===== src/rtl/uart_rx_if.sv =====
// Byte handshake between the UART receiver and its downstream consumer.
interface uart_rx_if;
  logic [7:0] rx_data;
  logic       rx_valid;
  logic       rx_ready;

  modport master (output rx_data, output rx_valid, input  rx_ready);
  modport slave  (input  rx_data, input  rx_valid, output rx_ready);
endinterface


===== src/rtl/uart_rx.sv =====
// 8N1 UART receiver: synchronises rx_in, samples mid-bit and hands each byte
// to the consumer over a valid/ready handshake with framing/overrun pulses.
//
// state    | meaning
// ---------+-----------------------------------------------------------
// ST_IDLE  | line idle, waiting for a falling edge on the synchronised rx
// ST_START | half a bit into the start bit to confirm it is still low
// ST_DATA  | sampling 8 data bits LSB first, one per bit period
// ST_STOP  | sampling the stop bit, then completing or discarding the byte
module uart_rx #(
  parameter int CLKS_PER_BIT = 16,
  parameter int SYNC_STAGES  = 2
) (
  input  logic        clk,
  input  logic        reset,
  input  logic        rx_in,
  uart_rx_if.master   rx_bus,
  output logic        rx_busy,
  output logic        framing_error,
  output logic        rx_overrun
);

  localparam int CW = $clog2(CLKS_PER_BIT);
  localparam logic [CW-1:0] CNT_LAST = CW'(CLKS_PER_BIT - 1);
  localparam logic [CW-1:0] CNT_HALF = CW'(CLKS_PER_BIT / 2 - 1);

  typedef enum logic [1:0] {ST_IDLE, ST_START, ST_DATA, ST_STOP} state_t;

  state_t                 state;
  logic [SYNC_STAGES-1:0] sync_q;
  logic                   rx_s;
  logic                   rx_s_d;
  logic [CW-1:0]          cnt;
  logic [2:0]             bit_idx;
  logic [7:0]             shift_q;
  logic [7:0]             data_q;
  logic                   valid_q;

  assign rx_s            = sync_q[SYNC_STAGES-1];
  assign rx_busy         = (state != ST_IDLE);
  assign rx_bus.rx_data  = data_q;
  assign rx_bus.rx_valid = valid_q;

  // Flops reset to the idle-high line level so reset release is not an edge.
  always_ff @(posedge clk or posedge reset) begin
    if (reset) begin
      sync_q <= '1;
      rx_s_d <= 1'b1;
    end else begin
      sync_q <= {sync_q[SYNC_STAGES-2:0], rx_in};
      rx_s_d <= rx_s;
    end
  end

  always_ff @(posedge clk or posedge reset) begin
    if (reset) begin
      state         <= ST_IDLE;
      cnt           <= '0;
      bit_idx       <= '0;
      shift_q       <= '0;
      data_q        <= '0;
      valid_q       <= 1'b0;
      framing_error <= 1'b0;
      rx_overrun    <= 1'b0;
    end else begin
      framing_error <= 1'b0;
      rx_overrun    <= 1'b0;
      if (valid_q && rx_bus.rx_ready)
        valid_q <= 1'b0;

      case (state)
        ST_IDLE: begin
          cnt <= '0;
          if (rx_s_d && !rx_s)
            state <= ST_START;
        end
        ST_START: begin
          if (cnt == CNT_HALF) begin
            cnt     <= '0;
            bit_idx <= '0;
            state   <= rx_s ? ST_IDLE : ST_DATA;
          end else begin
            cnt <= cnt + CW'(1);
          end
        end
        ST_DATA: begin
          if (cnt == CNT_LAST) begin
            cnt              <= '0;
            shift_q[bit_idx] <= rx_s;
            bit_idx          <= bit_idx + 3'd1;
            if (bit_idx == 3'd7)
              state <= ST_STOP;
          end else begin
            cnt <= cnt + CW'(1);
          end
        end
        ST_STOP: begin
          if (cnt == CNT_LAST) begin
            cnt   <= '0;
            state <= ST_IDLE;
            if (!rx_s) begin
              framing_error <= 1'b1;
            end else if (!valid_q || rx_bus.rx_ready) begin
              // Overrides the accept-clear above when a byte is swapped in.
              data_q  <= shift_q;
              valid_q <= 1'b1;
            end else begin
              rx_overrun <= 1'b1;
            end
          end else begin
            cnt <= cnt + CW'(1);
          end
        end
        default: state <= ST_IDLE;
      endcase
    end
  end

endmodule


===== src/flat_wrapper.sv =====
// flat-port wrapper written by rule: the top's interface ports become plain ports
module uart_rx_flat 
#(
  parameter int CLKS_PER_BIT = 16,
  parameter int SYNC_STAGES  = 2
)
  (clk, reset, rx_in, rx_busy, framing_error, rx_overrun, rx_bus_rx_data, rx_bus_rx_valid, rx_bus_rx_ready);
  uart_rx_if rx_bus_i ();
  input  logic clk;
  input  logic reset;
  input  logic rx_in;
  output logic rx_busy;
  output logic framing_error;
  output logic rx_overrun;
  output wire logic [$bits(rx_bus_i.rx_data)-1:0] rx_bus_rx_data;
  output wire logic [$bits(rx_bus_i.rx_valid)-1:0] rx_bus_rx_valid;
  input wire logic [$bits(rx_bus_i.rx_ready)-1:0] rx_bus_rx_ready;
  assign rx_bus_rx_data = rx_bus_i.rx_data;
  assign rx_bus_rx_valid = rx_bus_i.rx_valid;
  assign rx_bus_i.rx_ready = rx_bus_rx_ready;
  uart_rx #(.CLKS_PER_BIT(CLKS_PER_BIT), .SYNC_STAGES(SYNC_STAGES)) u_core (.clk(clk), .reset(reset), .rx_in(rx_in), .rx_bus(rx_bus_i), .rx_busy(rx_busy), .framing_error(framing_error), .rx_overrun(rx_overrun));
endmodule

===== config.mk =====
export PLATFORM = ihp-sg13g2
export DESIGN_NAME = uart_rx_flat
export DESIGN_NICKNAME = d
export VERILOG_FILES = /design/src/rtl/uart_rx_if.sv /design/src/rtl/uart_rx.sv /design/src/flat_wrapper.sv
export SDC_FILE = /design/constraint.sdc
export NUM_CORES = 1
export LEC_CHECK = 0
export ABC_AREA = 0
export ABC_CLOCK_PERIOD_IN_PS = 1200
export CAP_MARGIN = 10
export CORE_UTILIZATION = 54
export DETAILED_ROUTE_END_ITERATION = 6
export DONT_BUFFER_PORTS = 1
export GPL_ROUTABILITY_DRIVEN = 0
export PLACE_DENSITY = 0.76
export SYNTH_ARGS = -nofsm -noshare
export SYNTH_HDL_FRONTEND = slang
export SYNTH_SLANG_ARGS = --single-unit
export TNS_END_PERCENT = 100

===== constraint.sdc =====
create_clock -name clk -period 1.2 [get_ports clk]
set_clock_uncertainty 0.1 [all_clocks]
set_input_delay 0.12 -clock clk [delete_from_list [all_inputs] [get_ports clk]]
set_output_delay 0.12 -clock clk [all_outputs]
set_load 0.005 [all_outputs]

After elaboration in Yosys (flattened, before gate mapping)
Cells that the tools add are included.
{"block": "totals", "reg_bits": 31, "inputBits": 4, "output_inout_bits": 12, "elab_cells": 67}
{"block": "classes", "n_addsub": 2, "order_cmp": 2, "n_eq_ne": 11, "mux": 28, "reduce_logical": 14}
{"op": "1-bit two-way mux", "count": 13}
{"op": "2-bit two-way mux", "count": 6}
{"op": "4-bit one-hot mux with 3 select lines", "count": 1}
{"op": "2-bit by 1-bit inequality test with 1-bit output, second input constant", "count": 5}
{"op": "8-bit bitwise mux", "count": 1}
{"op": "4-bit two-way mux", "count": 2}
{"op": "2-bit one-hot mux with 4 select lines", "count": 1}
{"op": "3-bit two-way mux", "count": 2}
{"op": "3-bit one-hot mux with 2 select lines", "count": 1}
{"op": "5-bit AND reduction", "count": 1}
{"op": "4-bit by 1-bit adder with 4-bit output, second input constant", "count": 1}
{"op": "2-bit equality test, second input constant", "count": 2}
{"op": "4-bit by 3-bit equality test with 1-bit output, second input constant", "count": 1}
{"op": "4-bit equality test, second input constant", "count": 1}
{"op": "3-bit by 4-bit < comparator with 1-bit output, second input constant", "count": 1}
{"op": "4-bit AND reduction", "count": 1}
{"op": "2-bit nonzero test", "count": 2}
{"op": "3-bit by 1-bit adder with 3-bit output, second input constant", "count": 1}
{"op": "1-bit demux with 3-bit select", "count": 1}
{"op": "3-bit equality test, second input constant", "count": 1}
{"op": "3-bit by 1-bit >= comparator with 1-bit output, second input constant", "count": 1}
{"op": "1-bit logical AND", "count": 3}
{"op": "3-bit AND reduction", "count": 1}
{"op": "2-bit by 1-bit equality test with 1-bit output, second input constant", "count": 1}
{"op": "5 further kinds", "count": 6}

Depth between registers and ports, before layout
Gate-level depths: netlist of the first run.
{"block": "depth", "word_depth": 6, "depth_mapped": 5, "mapped_depth_nobuf": 4}

Worst setup path after synthesis of the first run
No wires, ideal clock.
{"block": "synth_path", "path_type": "register to register", "from": "register u_core.cnt[0]", "to": "register u_core.data_q[0], in the netlist u_core.rx_bus.rx_data[0]", "setup_ps": 122, "t_arrival_ps": 863, "required_ps": 978, "setup_slack_ps": 115, "path_stages_with_launch": 6, "n_path_buf": 1, "synth_period_minus_slack_ps": 1085, "path_cell_list": "dfrbpq_1 nand3_1 or4_1 nor2b_2 buf_8 mux2_1"}
{"block": "synth_via", "elab_chain_len": 2}
{"element": "from (decl)", "line": "uart_rx.sv:33", "source": "logic [CW-1:0] cnt;"}
{"element": "from (signal assigned)", "line": "uart_rx.sv:83", "source": "cnt <= cnt + CW'(1);"}
{"element": "from (signal assigned)", "line": "uart_rx.sv:94", "source": "cnt <= cnt + CW'(1);"}
{"element": "from (signal assigned)", "line": "uart_rx.sv:111", "source": "cnt <= cnt + CW'(1);"}
{"element": "4-bit equality test", "line": "uart_rx.sv:98", "source": "if (cnt == CNT_LAST) begin"}
{"element": "4-bit AND reduction (no source line)"}
{"element": "to (signal assigned)", "line": "uart_rx.sv:105", "source": "data_q <= shift_q;"}
{"element": "to (decl)", "line": "uart_rx.sv:36", "source": "logic [7:0] data_q;"}
Every way passes these cells.
A chain may end at the register's enable or synchronous reset.

Final worst setup path of the first run
{"block": "layout_path", "from": "register u_core.cnt[3]", "to": "register u_core.shift_q[7]"}
{"block": "layout_via", "elab_chain_len": 2}
{"element": "4-bit equality test", "line": "uart_rx.sv:87", "source": "if (cnt == CNT_LAST) begin"}
{"element": "2-bit AND reduction (no source line)"}
{"element": "to (signal, indexed assignment)", "line": "uart_rx.sv:89", "source": "shift_q[bit_idx] <= rx_s;"}
{"element": "to (decl)", "line": "uart_rx.sv:35", "source": "logic [7:0] shift_q;"}
Every way passes these cells.

==> impl_results.md, run 1 <==
* Outcome: finished, final reports clean
* DR WL/cell at 24.8 um
* Min cycle time layout at 1120 ps
* Data required, critical path at 1220 ps
* Die width at 103 um
* End of the worst register-to-register path: u_core.shift_q[7]
* Area leader, netlist: dfrbpq_1
* Area delta synth->final at 7.29%
* Mapped Area at 2510 um^2
* Fillers at 207
* Drt drc at 0
* CTS tree: built
* N_taps at 0
* FMAX at 894 MHz
* Mapped Cells at 118
* Power density over cell area at 830 nW/um^2
* Row cnt at 17
* Antenna cells at 0
* # port buffers at 0
* Post-route cell area at 2700 um^2
* Post-layout util at 0.620
* DRT antenna net count at 0
* Top cell type's share of synthesized area at 0.604
* Multi-input logic area at 869 um^2
* Hold slack at 47.8 ps
* Final hold viol count at 0
* Max FO, Critical Path at 6
* CP Capture Type: flop
* Die footprint at 10700 um^2
* Number of antenna violations at the first check in global routing at 0
* Final WL at 3.52 mm
* Tightest Pin Transition at 246 ps
* Seq. cell area at 1520 um^2
* Die height at 103 um
* Post-synthesis sequential area ratio at 0.604
* Setup CP Type: reg -> reg
* Crit path DAT at 1140 ps
* Leakage at 118 nW
* Top cells by count, synth: dfrbpq_1, mux2_1, nor2_1
* Max-Cap Viols at 0
* Total negative slack at 0 ps
* Proportion of layout cells with a drive suffix above 1 at 0.127
* CP max stage delay at 240 ps
* Dominant synthesized flop cell: dfrbpq_1
* Total gr overflow at 0
* Period utilization at 0.932
* Clock Path Buffers at 2
* Flop-to-flop setup slack at 80 ps
* Largest net degree at the start of global routing at 9
* Critical Path Start Type: flop
* Peak VDD IR at 6.41 mV
* Vias/cell at 6.51
* Slew Viols, Final at 0
* Vias in the first global route at 945
* Clock sinks at 31
* Worst-Skew Late Latency at 240 ps
* DR pass1 iterations at 4
* Slowest-stage cell, CP: dfrbpq_1
* GR Util All Layers at 0.0521
* Post-detailed-placement half-perimeter wirelength at 2.65 mm
* Postcts setup bufs at 0
* Fin nets at 147
* First-pass GRT wire length at 5.85 mm
* Syn nets at 122
* Fin worst setup slack at 81.2 ps
* Reg2reg path depth at 4
* Ports at 16
* Synth cell types at 31
* Max-fanout violation count at 0
* Synthesized area per cell at 21.3 um^2
* Core Box Area at 4350 um^2
* Routed vias at 925
* Initial Util at 0.578
* CTS H-tree depth at 3
* Most common cell in the netlist: dfrbpq_1
* DP Worst Slack at 79.6 ps
* Starting DRT DRC Count at 83
* Rel. slew slack at 0.902
* RSZ-0062 raised after global routing: no
* Final setup fails at 0
* Top post-synthesis cells by area: dfrbpq_1, mux2_1, nor2_1, nand3_1, nand2_1
* CTS Buf Count at 9
* Min-Delay Path Class: in -> async
* Reg-to-reg startpoint: u_core.cnt[3]
* Clk Tree Root Cell: buf_2
* Clock transition at the registers of the reported paths at 60 ps
* Placement Cell Area at 2570 um^2
* Synth warn at 1
* Synth Register Bits at 31
* Crit path cell chain: nand3b_1 -> or2_2 -> nor2_1 -> mux2_1
==> through the flow <==
| stage | instances | power (mW) |
|---|---|---|
| floorplan | 118 | 1.81 |
| global placement | 130 | 1.86 |
| detailed placement | 130 | 1.88 |
| CTS | 142 | 2.25 |
| global route | 142 | 2.33 |
| finish | 142 | 2.24 |
==> timing repair <==
item / 4_1_cts / 5_1_grt
hold buffers: 2 / 0
gates resized for setup: 0 / 2
hold endpoints to repair: 3 / 0
setup endpoints to repair: 0 / 12
==> layer usage <==
layer | share of wire | GRT usage | wire length [um] | vias to the layer above
Metal1 | - | - | - | 478
Metal2 | 0.57 | 0.148 | 2020 | 409
Metal3 | 0.38 | 0.0706 | 1350 | 38
Metal4 | 0.042 | 0 | 148 | 0
Metal5 | 0 | 0 | 0 | -
==> cells by family (layout without fill, tap and decap cells) <==
kind of cell    after synthesis  count (layout)  synth area share
xor+xnor                      2               2            0.0116
compound gates                9               9            0.0375
flops                        31              31             0.604
buf+inv                      13              37            0.0498
simple gates                 46              46             0.174
mux                          17              17             0.123
==> placed cells by master, fill, tap and decap left out <==
master and n:
dfrbpq_1 30, mux2_1 17, buf_1 16, nor2_1 10
buf_2 10, inv_1 8, nand3_1 7, nand2_1 7
nand3b_1 3, a21oi_1 3, nor3_1 3, nand2b_1 3
nor3_2 2, nor2b_1 2, a22oi_1 2, o21ai_1 2
dlygate4sd3_1 2, or3_2 1, nor2_2 1, and2_1 1
a221oi_1 1, nand4_1 1, and3_1 1, a21o_1 1
xor2_1 1, xnor2_1 1, or4_1 1, nor4_1 1
or2_2 1, nor2b_2 1, buf_8 1, dfrbpq_2 1
==> power by group <==
| group | internal (mW) | switching [mW] |
|---|---|---|
| combinational | 0.148 | 0.172 |
| sequential | 1.51 | 0.0430 |
| clock | 0.149 | 0.219 |
==> sequential cells by signal, indices dropped and copies added, names as in the netlist <==
| register | flops |
|---|---|
| u_core.rx_bus.rx_data | 8 |
| u_core.shift_q | 8 |
| u_core.cnt | 4 |
| u_core.bit_idx | 3 |
| u_core.state | 2 |
| u_core.sync_q | 2 |
| u_core.framing_error | 1 |
| u_core.rx_bus.rx_valid | 1 |
| u_core.rx_overrun | 1 |
| u_core.rx_s_d | 1 |
==> layout make-up <==
type | instances | share of cell area
multi-input combinational | 74 | 0.322
sequential | 31 | 0.564
clock inverter | 1 | 0.00202
inverter | 7 | 0.0141
timing repair buffer | 20 | 0.0673
clock buffer | 9 | 0.0303
==> worst max-delay path: cells and delay by family (launching register included) <==
kind	cells	cell delay, ps
simple gates	3	490
flops	1	240
mux	1	180
==> worst max-delay path by stage <==
stage                             start                  endpoint  slack, ps  cells after the start
after floorplan           u_core.cnt[0]  u_core.rx_bus.rx_data[0]        110                      5
after global placement    u_core.cnt[0]         u_core.shift_q[7]        100                      5
after detailed placement  u_core.cnt[0]         u_core.shift_q[3]         80                      5
after CTS                 u_core.cnt[0]         u_core.shift_q[3]         60                      5
after global routing      u_core.cnt[1]         u_core.shift_q[7]         10                      5
final                     u_core.cnt[3]         u_core.shift_q[7]         80                      4
No activity file was read; power rests on OpenSTA's default activity.
==> run 2, diff against run 1 <==
- CORE_MARGIN: not set -> 24
==> run 2 against run 1 <==
  * Design area is 0.13% lower
  * Sequential share of layout area hardly changed
  * Register-to-register slack got worse by 30 ps
  * Count of clock-buffer cells in the layout stayed put
  * Sequential power about the same
  * Critical path type unchanged
  * Highest routed layer unchanged
==> impl_results.md, run 2 (synthesis results as in run 1) <==
* Outcome: finished, final reports clean
* Peak VDD IR at 5.50 mV (-14%)
* Die footprint at 13500 um^2 (+27%)
* Clock Path Buffers at 2 (unchanged)
* Power density over cell area at 831 nW/um^2 (about the same)
* Post-route cell area at 2690 um^2 (-0.13%)
* DP Worst Slack at 55.8 ps (-23.9 ps)
* Reg2reg path depth at 5 (+1)
* Wire length on Metal4 at 78 um (-47%)
* N_taps at 0 (unchanged)
* Clk Tree Root Cell: buf_2
* Leakage at 119 nW (+0.32%)
* Rel. slew slack at 0.915 (+0.0129)
* Seq. cell area at 1520 um^2 (-0.12%)
* Drt drc at 0 (unchanged)
* Worst-Skew Late Latency at 220 ps (-20 ps)
* Clock transition at the registers of the reported paths at 50 ps (about the same)
* Metal2 WL at 2.22 mm (+9.4%)
* Fin nets at 146 (-0.68%)
* Period utilization at 0.961 (+0.0287)
* Fillers at 217 (+4.8%)
* Slew Viols, Final at 0 (unchanged)
* Final WL at 3.78 mm (+7.2%)
* Setup CP Type: reg -> reg
* CTS tree: built
* Largest net degree at the start of global routing at 9 (unchanged)
* Most common cell after layout, fill and taps aside: dfrbpq_1
* Slowest-stage cell, CP: dfrbpq_1
* Reg-to-reg startpoint: u_core.cnt[1]
* CTS H-tree depth at 3 (unchanged)
* Vias in the first global route at 930 (-1.6%)
* Min-Delay Path Class: in -> async
* CP Capture Type: flop
* Data required, critical path at 1210 ps (about the same)
* Final hold viol count at 0 (unchanged)
* Ports at 16 (unchanged)
* Vias/cell at 6.45 (-1.0%)
* CP Depth at 5 (+1)
* DRT antenna net count at 0 (unchanged)
* Starting DRT DRC Count at 78 (-6.0%)
* Post-detailed-placement half-perimeter wirelength at 2.81 mm (+6.1%)
* CP max stage delay at 210 ps (-30 ps)
* Flop-to-flop setup slack at 50 ps (-30 ps)
* Max FO, Critical Path at 6 (unchanged)
* Final setup fails at 0 (unchanged)
* FMAX at 867 MHz (-3.0%)
* Multi-input logic area at 873 um^2 (+0.42%)
* Worst Path Buf+Inv at 1 (+1)
* Max-Cap Viols at 0 (unchanged)
* DR WL Metal3 at 1.48 mm (+9.8%)
* Core Box Area at 4380 um^2 (+0.71%)
* Clock sinks at 31 (unchanged)
* Antenna cells at 0 (unchanged)
* Proportion of layout cells with a drive suffix above 1 at 0.135 (+0.00799)
* Crit path cell chain: nand3_1 -> buf_2 -> or2_2 -> nor2_1 -> mux2_1
* Die height at 116 um (+13%)
* DR pass1 iterations at 4 (unchanged)
* Most frequent cells in the layout: dfrbpq_1, mux2_1, buf_1
* Placement Cell Area at 2570 um^2 (-0.28%)
* Max-fanout violation count at 0 (unchanged)
* Fin worst setup slack at 46.8 ps (-34.4 ps)
* CP top delay family: simple AND/OR/NAND/NOR gates
* Area delta synth->final at 7.15%
* Critical Path Start Type: flop
* Row cnt at 17 (unchanged)
* Min cycle time layout at 1150 ps (+34.4 ps)
* DR WL/cell at 26.8 um (+7.9%)
* CP startpoint: u_core.cnt[1]
* Tightest Pin Transition at 214 ps (-32.3 ps)
* Initial Util at 0.574 (-0.00407)
* End of the worst register-to-register path: u_core.shift_q[7]
* Postcts setup bufs at 0 (unchanged)
* GR Util All Layers at 0.0411 (-0.0110)
* Total gr overflow at 0 (unchanged)
* # port buffers at 0 (unchanged)
* Number of antenna violations at the first check in global routing at 0 (unchanged)
* First-pass GRT wire length at 6.15 mm (+5.2%)
* Crit path DAT at 1160 ps (+20 ps)
* Worst setup path end: u_core.shift_q[7]
* Die width at 116 um (+13%)
* Routed vias at 909 (-1.7%)
* CTS Buf Count at 9 (unchanged)
## run 2: layer usage
layer   vias to the layer above  global-route usage  share of wire
Metal1                      473                   -              -
Metal3                       17              0.0569           0.39
Metal4                        0                   0          0.021
Metal2                      419               0.115           0.59
Metal5                        -                   0              0
## run 2: layout make-up
type,instances,area share
Sequential cell,31,0.564
Multi-Input combinational cell,74,0.324
Timing Repair Buffer,19,0.0654
Clock buffer,9,0.0303
Inverter,7,0.0142
Clock inverter,1,0.00202
## run 2: metrics by stage
stage / utilization / std cells / setup TNS, ps / hold slack (ps) / total power [mW]
2_1_floorplan: - / 118 / 0 / 70.8 / 1.81
3_3_place_gp: 0.586 / 129 / 0 / 75.1 / 1.85
4_1_cts: 0.613 / 141 / 0 / 16.9 / 2.24
6_report: 0.615 / 141 / 0 / 16.7 / 2.24
5_1_grt: 0.615 / 141 / -1.17 / 9.67 / 2.33
3_5_place_dp: 0.586 / 129 / 0 / 75.5 / 1.88
## run 2: power by group
part / switching, mW / internal [mW] / total [mW]
Sequential: 0.0432 / 1.50 / 1.55
Clock: 0.215 / 0.149 / 0.364
Combinational: 0.180 / 0.146 / 0.326
## run 2: timing repair
action,4_1_cts,5_1_grt
gates resized for setup,0,3
endpoints found under the setup margin,0,6
hold buffers,2,0
endpoints found under the hold margin,3,0
## run 2: how the worst min path moves through the flow
stage | cells after the start | from | slack [ps] | endpoint
3_3_place_gp | 1 | rx_in | 80 | u_core.sync_q[0]
6_report | 1 | reset | 20 | u_core.framing_error
5_1_grt | 1 | reset | 10 | u_core.framing_error
3_5_place_dp | 1 | rx_in | 80 | u_core.sync_q[0]
2_1_floorplan | 1 | rx_in | 70 | u_core.sync_q[0]
4_1_cts | 1 | reset | 20 | u_core.framing_error
==> run 3, diff against run 2 <==
- CELL_PAD_IN_SITES_DETAIL_PLACEMENT: not set -> 0
- CELL_PAD_IN_SITES_GLOBAL_PLACEMENT: not set -> 1
- CORE_UTILIZATION: 54 -> 45
- PLACE_DENSITY: 0.76 -> not set
- PLACE_DENSITY_LB_ADDON: not set -> 0.1
==> run 3 against run 2 <==
  * Sequential cell count unchanged
  * Final cell count up 2.1%
  * Die area up 12%
  * Sequential power about the same
  * Critical endpoint unchanged
  * Largest cell class unchanged
  * Critical path type unchanged
  * Highest routed layer unchanged
  * First-iteration DRC count down 59%
==> impl_results.md, run 3 (synthesis results as in run 1) <==
* Outcome: finished, final reports clean
* Worst-Skew Late Latency at 220 ps (about the same)
* Die width at 123 um (+5.6%)
* Drt drc at 0 (unchanged)
* Reg-to-reg startpoint: u_core.cnt[3]
* Worst setup path end: u_core.shift_q[7]
* Final hold viol count at 0 (unchanged)
* DR pass1 iterations at 4 (unchanged)
* Period utilization at 0.934 (-0.0269)
* Final setup fails at 0 (unchanged)
* Top layer in use: Metal4
* FMAX at 892 MHz (+2.9%)
* Final WL at 3.58 mm (-5.2%)
* Clk Tree Root Cell: buf_4
* Most common cell after layout, fill and taps aside: dfrbpq_1
* Die footprint at 15100 um^2 (+12%)
* RSZ-0062 raised after global routing: yes
* Min cycle time layout at 1120 ps (-32.3 ps)
* CTS Buf Count at 9 (unchanged)
* Number of antenna violations at the first check in global routing at 0 (unchanged)
* Starting DRT DRC Count at 32 (-59%)
* Cell Count, Final, Fillers Out at 144 (+2.1%)
* # port buffers at 0 (unchanged)
* Vias/cell at 5.94 (-7.9%)
* CP Capture Type: flop
* Crit path cell chain: nand3b_1 -> or2_2 -> nor2_1 -> mux2_1
* Proportion of layout cells with a drive suffix above 1 at 0.167 (+0.0319)
* Metal2 WL at 2.05 mm (-7.5%)
* Peak VDD IR at 3.52 mV (-36%)
* CTS tree: built
* Slew Viols, Final at 0 (unchanged)
* Max-fanout violation count at 0 (unchanged)
* Power density over cell area at 847 nW/um^2 (+2.0%)
* DR WL Metal3 at 1.52 mm (+2.4%)
* Data required, critical path at 1200 ps (about the same)
* Seq. cell area at 1520 um^2 (+0.24%)
* Clock transition at the registers of the reported paths at 40 ps (about the same)
* Fin nets at 149 (+2.1%)
* Area delta synth->final at 12.2%
* Antenna cells at 0 (unchanged)
* CP startpoint: u_core.cnt[3]
* Total gr overflow at 0 (unchanged)
* # placed instances at 129 (unchanged)
* GR Util All Layers at 0.0365 (-0.00460)
* Row cnt at 19 (+2)
* End of the worst register-to-register path: u_core.shift_q[7]
* Leakage at 170 nW (+43%)
* Clock sinks at 31 (unchanged)
* CP max stage delay at 240 ps (+30 ps)
* Routed vias at 855 (-5.9%)
* Most frequent cells in the layout: dfrbpq_1, mux2_1, buf_1
* Post-detailed-placement half-perimeter wirelength at 2.75 mm (-2.3%)
* Wire length on Metal4 at 12 um (-85%)
* Setup CP Type: reg -> reg
* Total negative slack at 0 ps (unchanged)
* Ports at 16 (unchanged)
* Fillers at 301 (+39%)
* Min-Delay Path Class: reg -> reg
* Die height at 123 um (+5.6%)
* Slowest-stage cell, CP: dfrbpq_1
* Reg2reg path depth at 4 (-1)
* First-pass GRT wire length at 5.87 mm (-4.6%)
* Clock Path Buffers at 2 (unchanged)
* DRT antenna net count at 0 (unchanged)
* Multi-input logic area at 869 um^2 (-0.42%)
* Critical Path Start Type: flop
* Max FO, Critical Path at 6 (unchanged)
* Core Box Area at 5340 um^2 (+22%)
* Max-Cap Viols at 0 (unchanged)
* Crit path DAT at 1130 ps (-30 ps)
* Flop-to-flop setup slack at 80 ps (+30 ps)
* Largest net degree at the start of global routing at 9 (unchanged)
* Rel. slew slack at 0.903 (-0.0122)
* CTS H-tree depth at 3 (unchanged)
* Tightest Pin Transition at 244 ps (+30.5 ps)
* Vias in the first global route at 914 (-1.7%)
* DR WL/cell at 24.9 um (-7.2%)
* Initial Util at 0.470 (-0.103)
* N_taps at 0 (unchanged)
==> run 3: cell types whose count changed in the layout (fill, tap and decap cells not counted), sizes merged <==
cell | previous run | this run
buf | 26 | 29
==> run 3: how the worst min path moves through the flow <==
stage                     start          endpoint  slack (ps)  cells after the start
6_report       u_core.sync_q[0]  u_core.sync_q[1]          90                      0
5_1_grt        u_core.sync_q[0]  u_core.sync_q[1]         100                      0
4_1_cts        u_core.sync_q[0]  u_core.sync_q[1]          90                      0
3_5_place_dp              rx_in  u_core.sync_q[0]          70                      1
3_3_place_gp              rx_in  u_core.sync_q[0]          70                      1
2_1_floorplan             rx_in  u_core.sync_q[0]          70                      1
==> run 3: worst max-delay path: cells and delay by family, from the launching register on <==
family           cells  cell delay [ps]
AND/OR/NAND/NOR      3              480
flip-flops           1              240
multiplexers         1              180
==> run 3: cell type report <==
cell class / count / area share
flip-flops and latches: 31 / 0.540
multi-input cells: 74 / 0.308
repair buffers: 22 / 0.0901
clock buffers: 9 / 0.0463
inverters: 7 / 0.0135
clock inverters: 1 / 0.00193
==> run 3: routing by layer <==
layer,up-vias,GRT usage
Metal1,485,-
Metal2,363,0.0919
Metal3,7,0.0578
Metal4,0,0
Metal5,-,0
==> run 3: timing repair <==
item	CTS	global route
gates resized for setup	0	5
setup endpoints to repair	0	11
endpoints found under the hold margin	3	0
hold buffers	2	0
setup buffers	0	3
==> run 3: power by group <==
group / internal, mW / switching (mW)
Sequential: 1.52 / 0.0402
Combinational: 0.163 / 0.169
Clock: 0.276 / 0.226
==> run 3: through the flow <==
step / area, um^2 / util / total power, mW / hold slack, ps / setup slack [ps]
5_1_grt: 2820 / 0.528 / 2.50 / 97.2 / -10.4
6_report: 2820 / 0.528 / 2.39 / 94.2 / 79.0
3_5_place_dp: 2620 / 0.490 / 1.89 / 74.9 / 43.3
3_3_place_gp: 2620 / 0.490 / 1.88 / 74.9 / 78.7
2_1_floorplan: 2510 / - / 1.81 / 70.8 / 115
4_1_cts: 2790 / 0.521 / 2.40 / 94.9 / 27.7
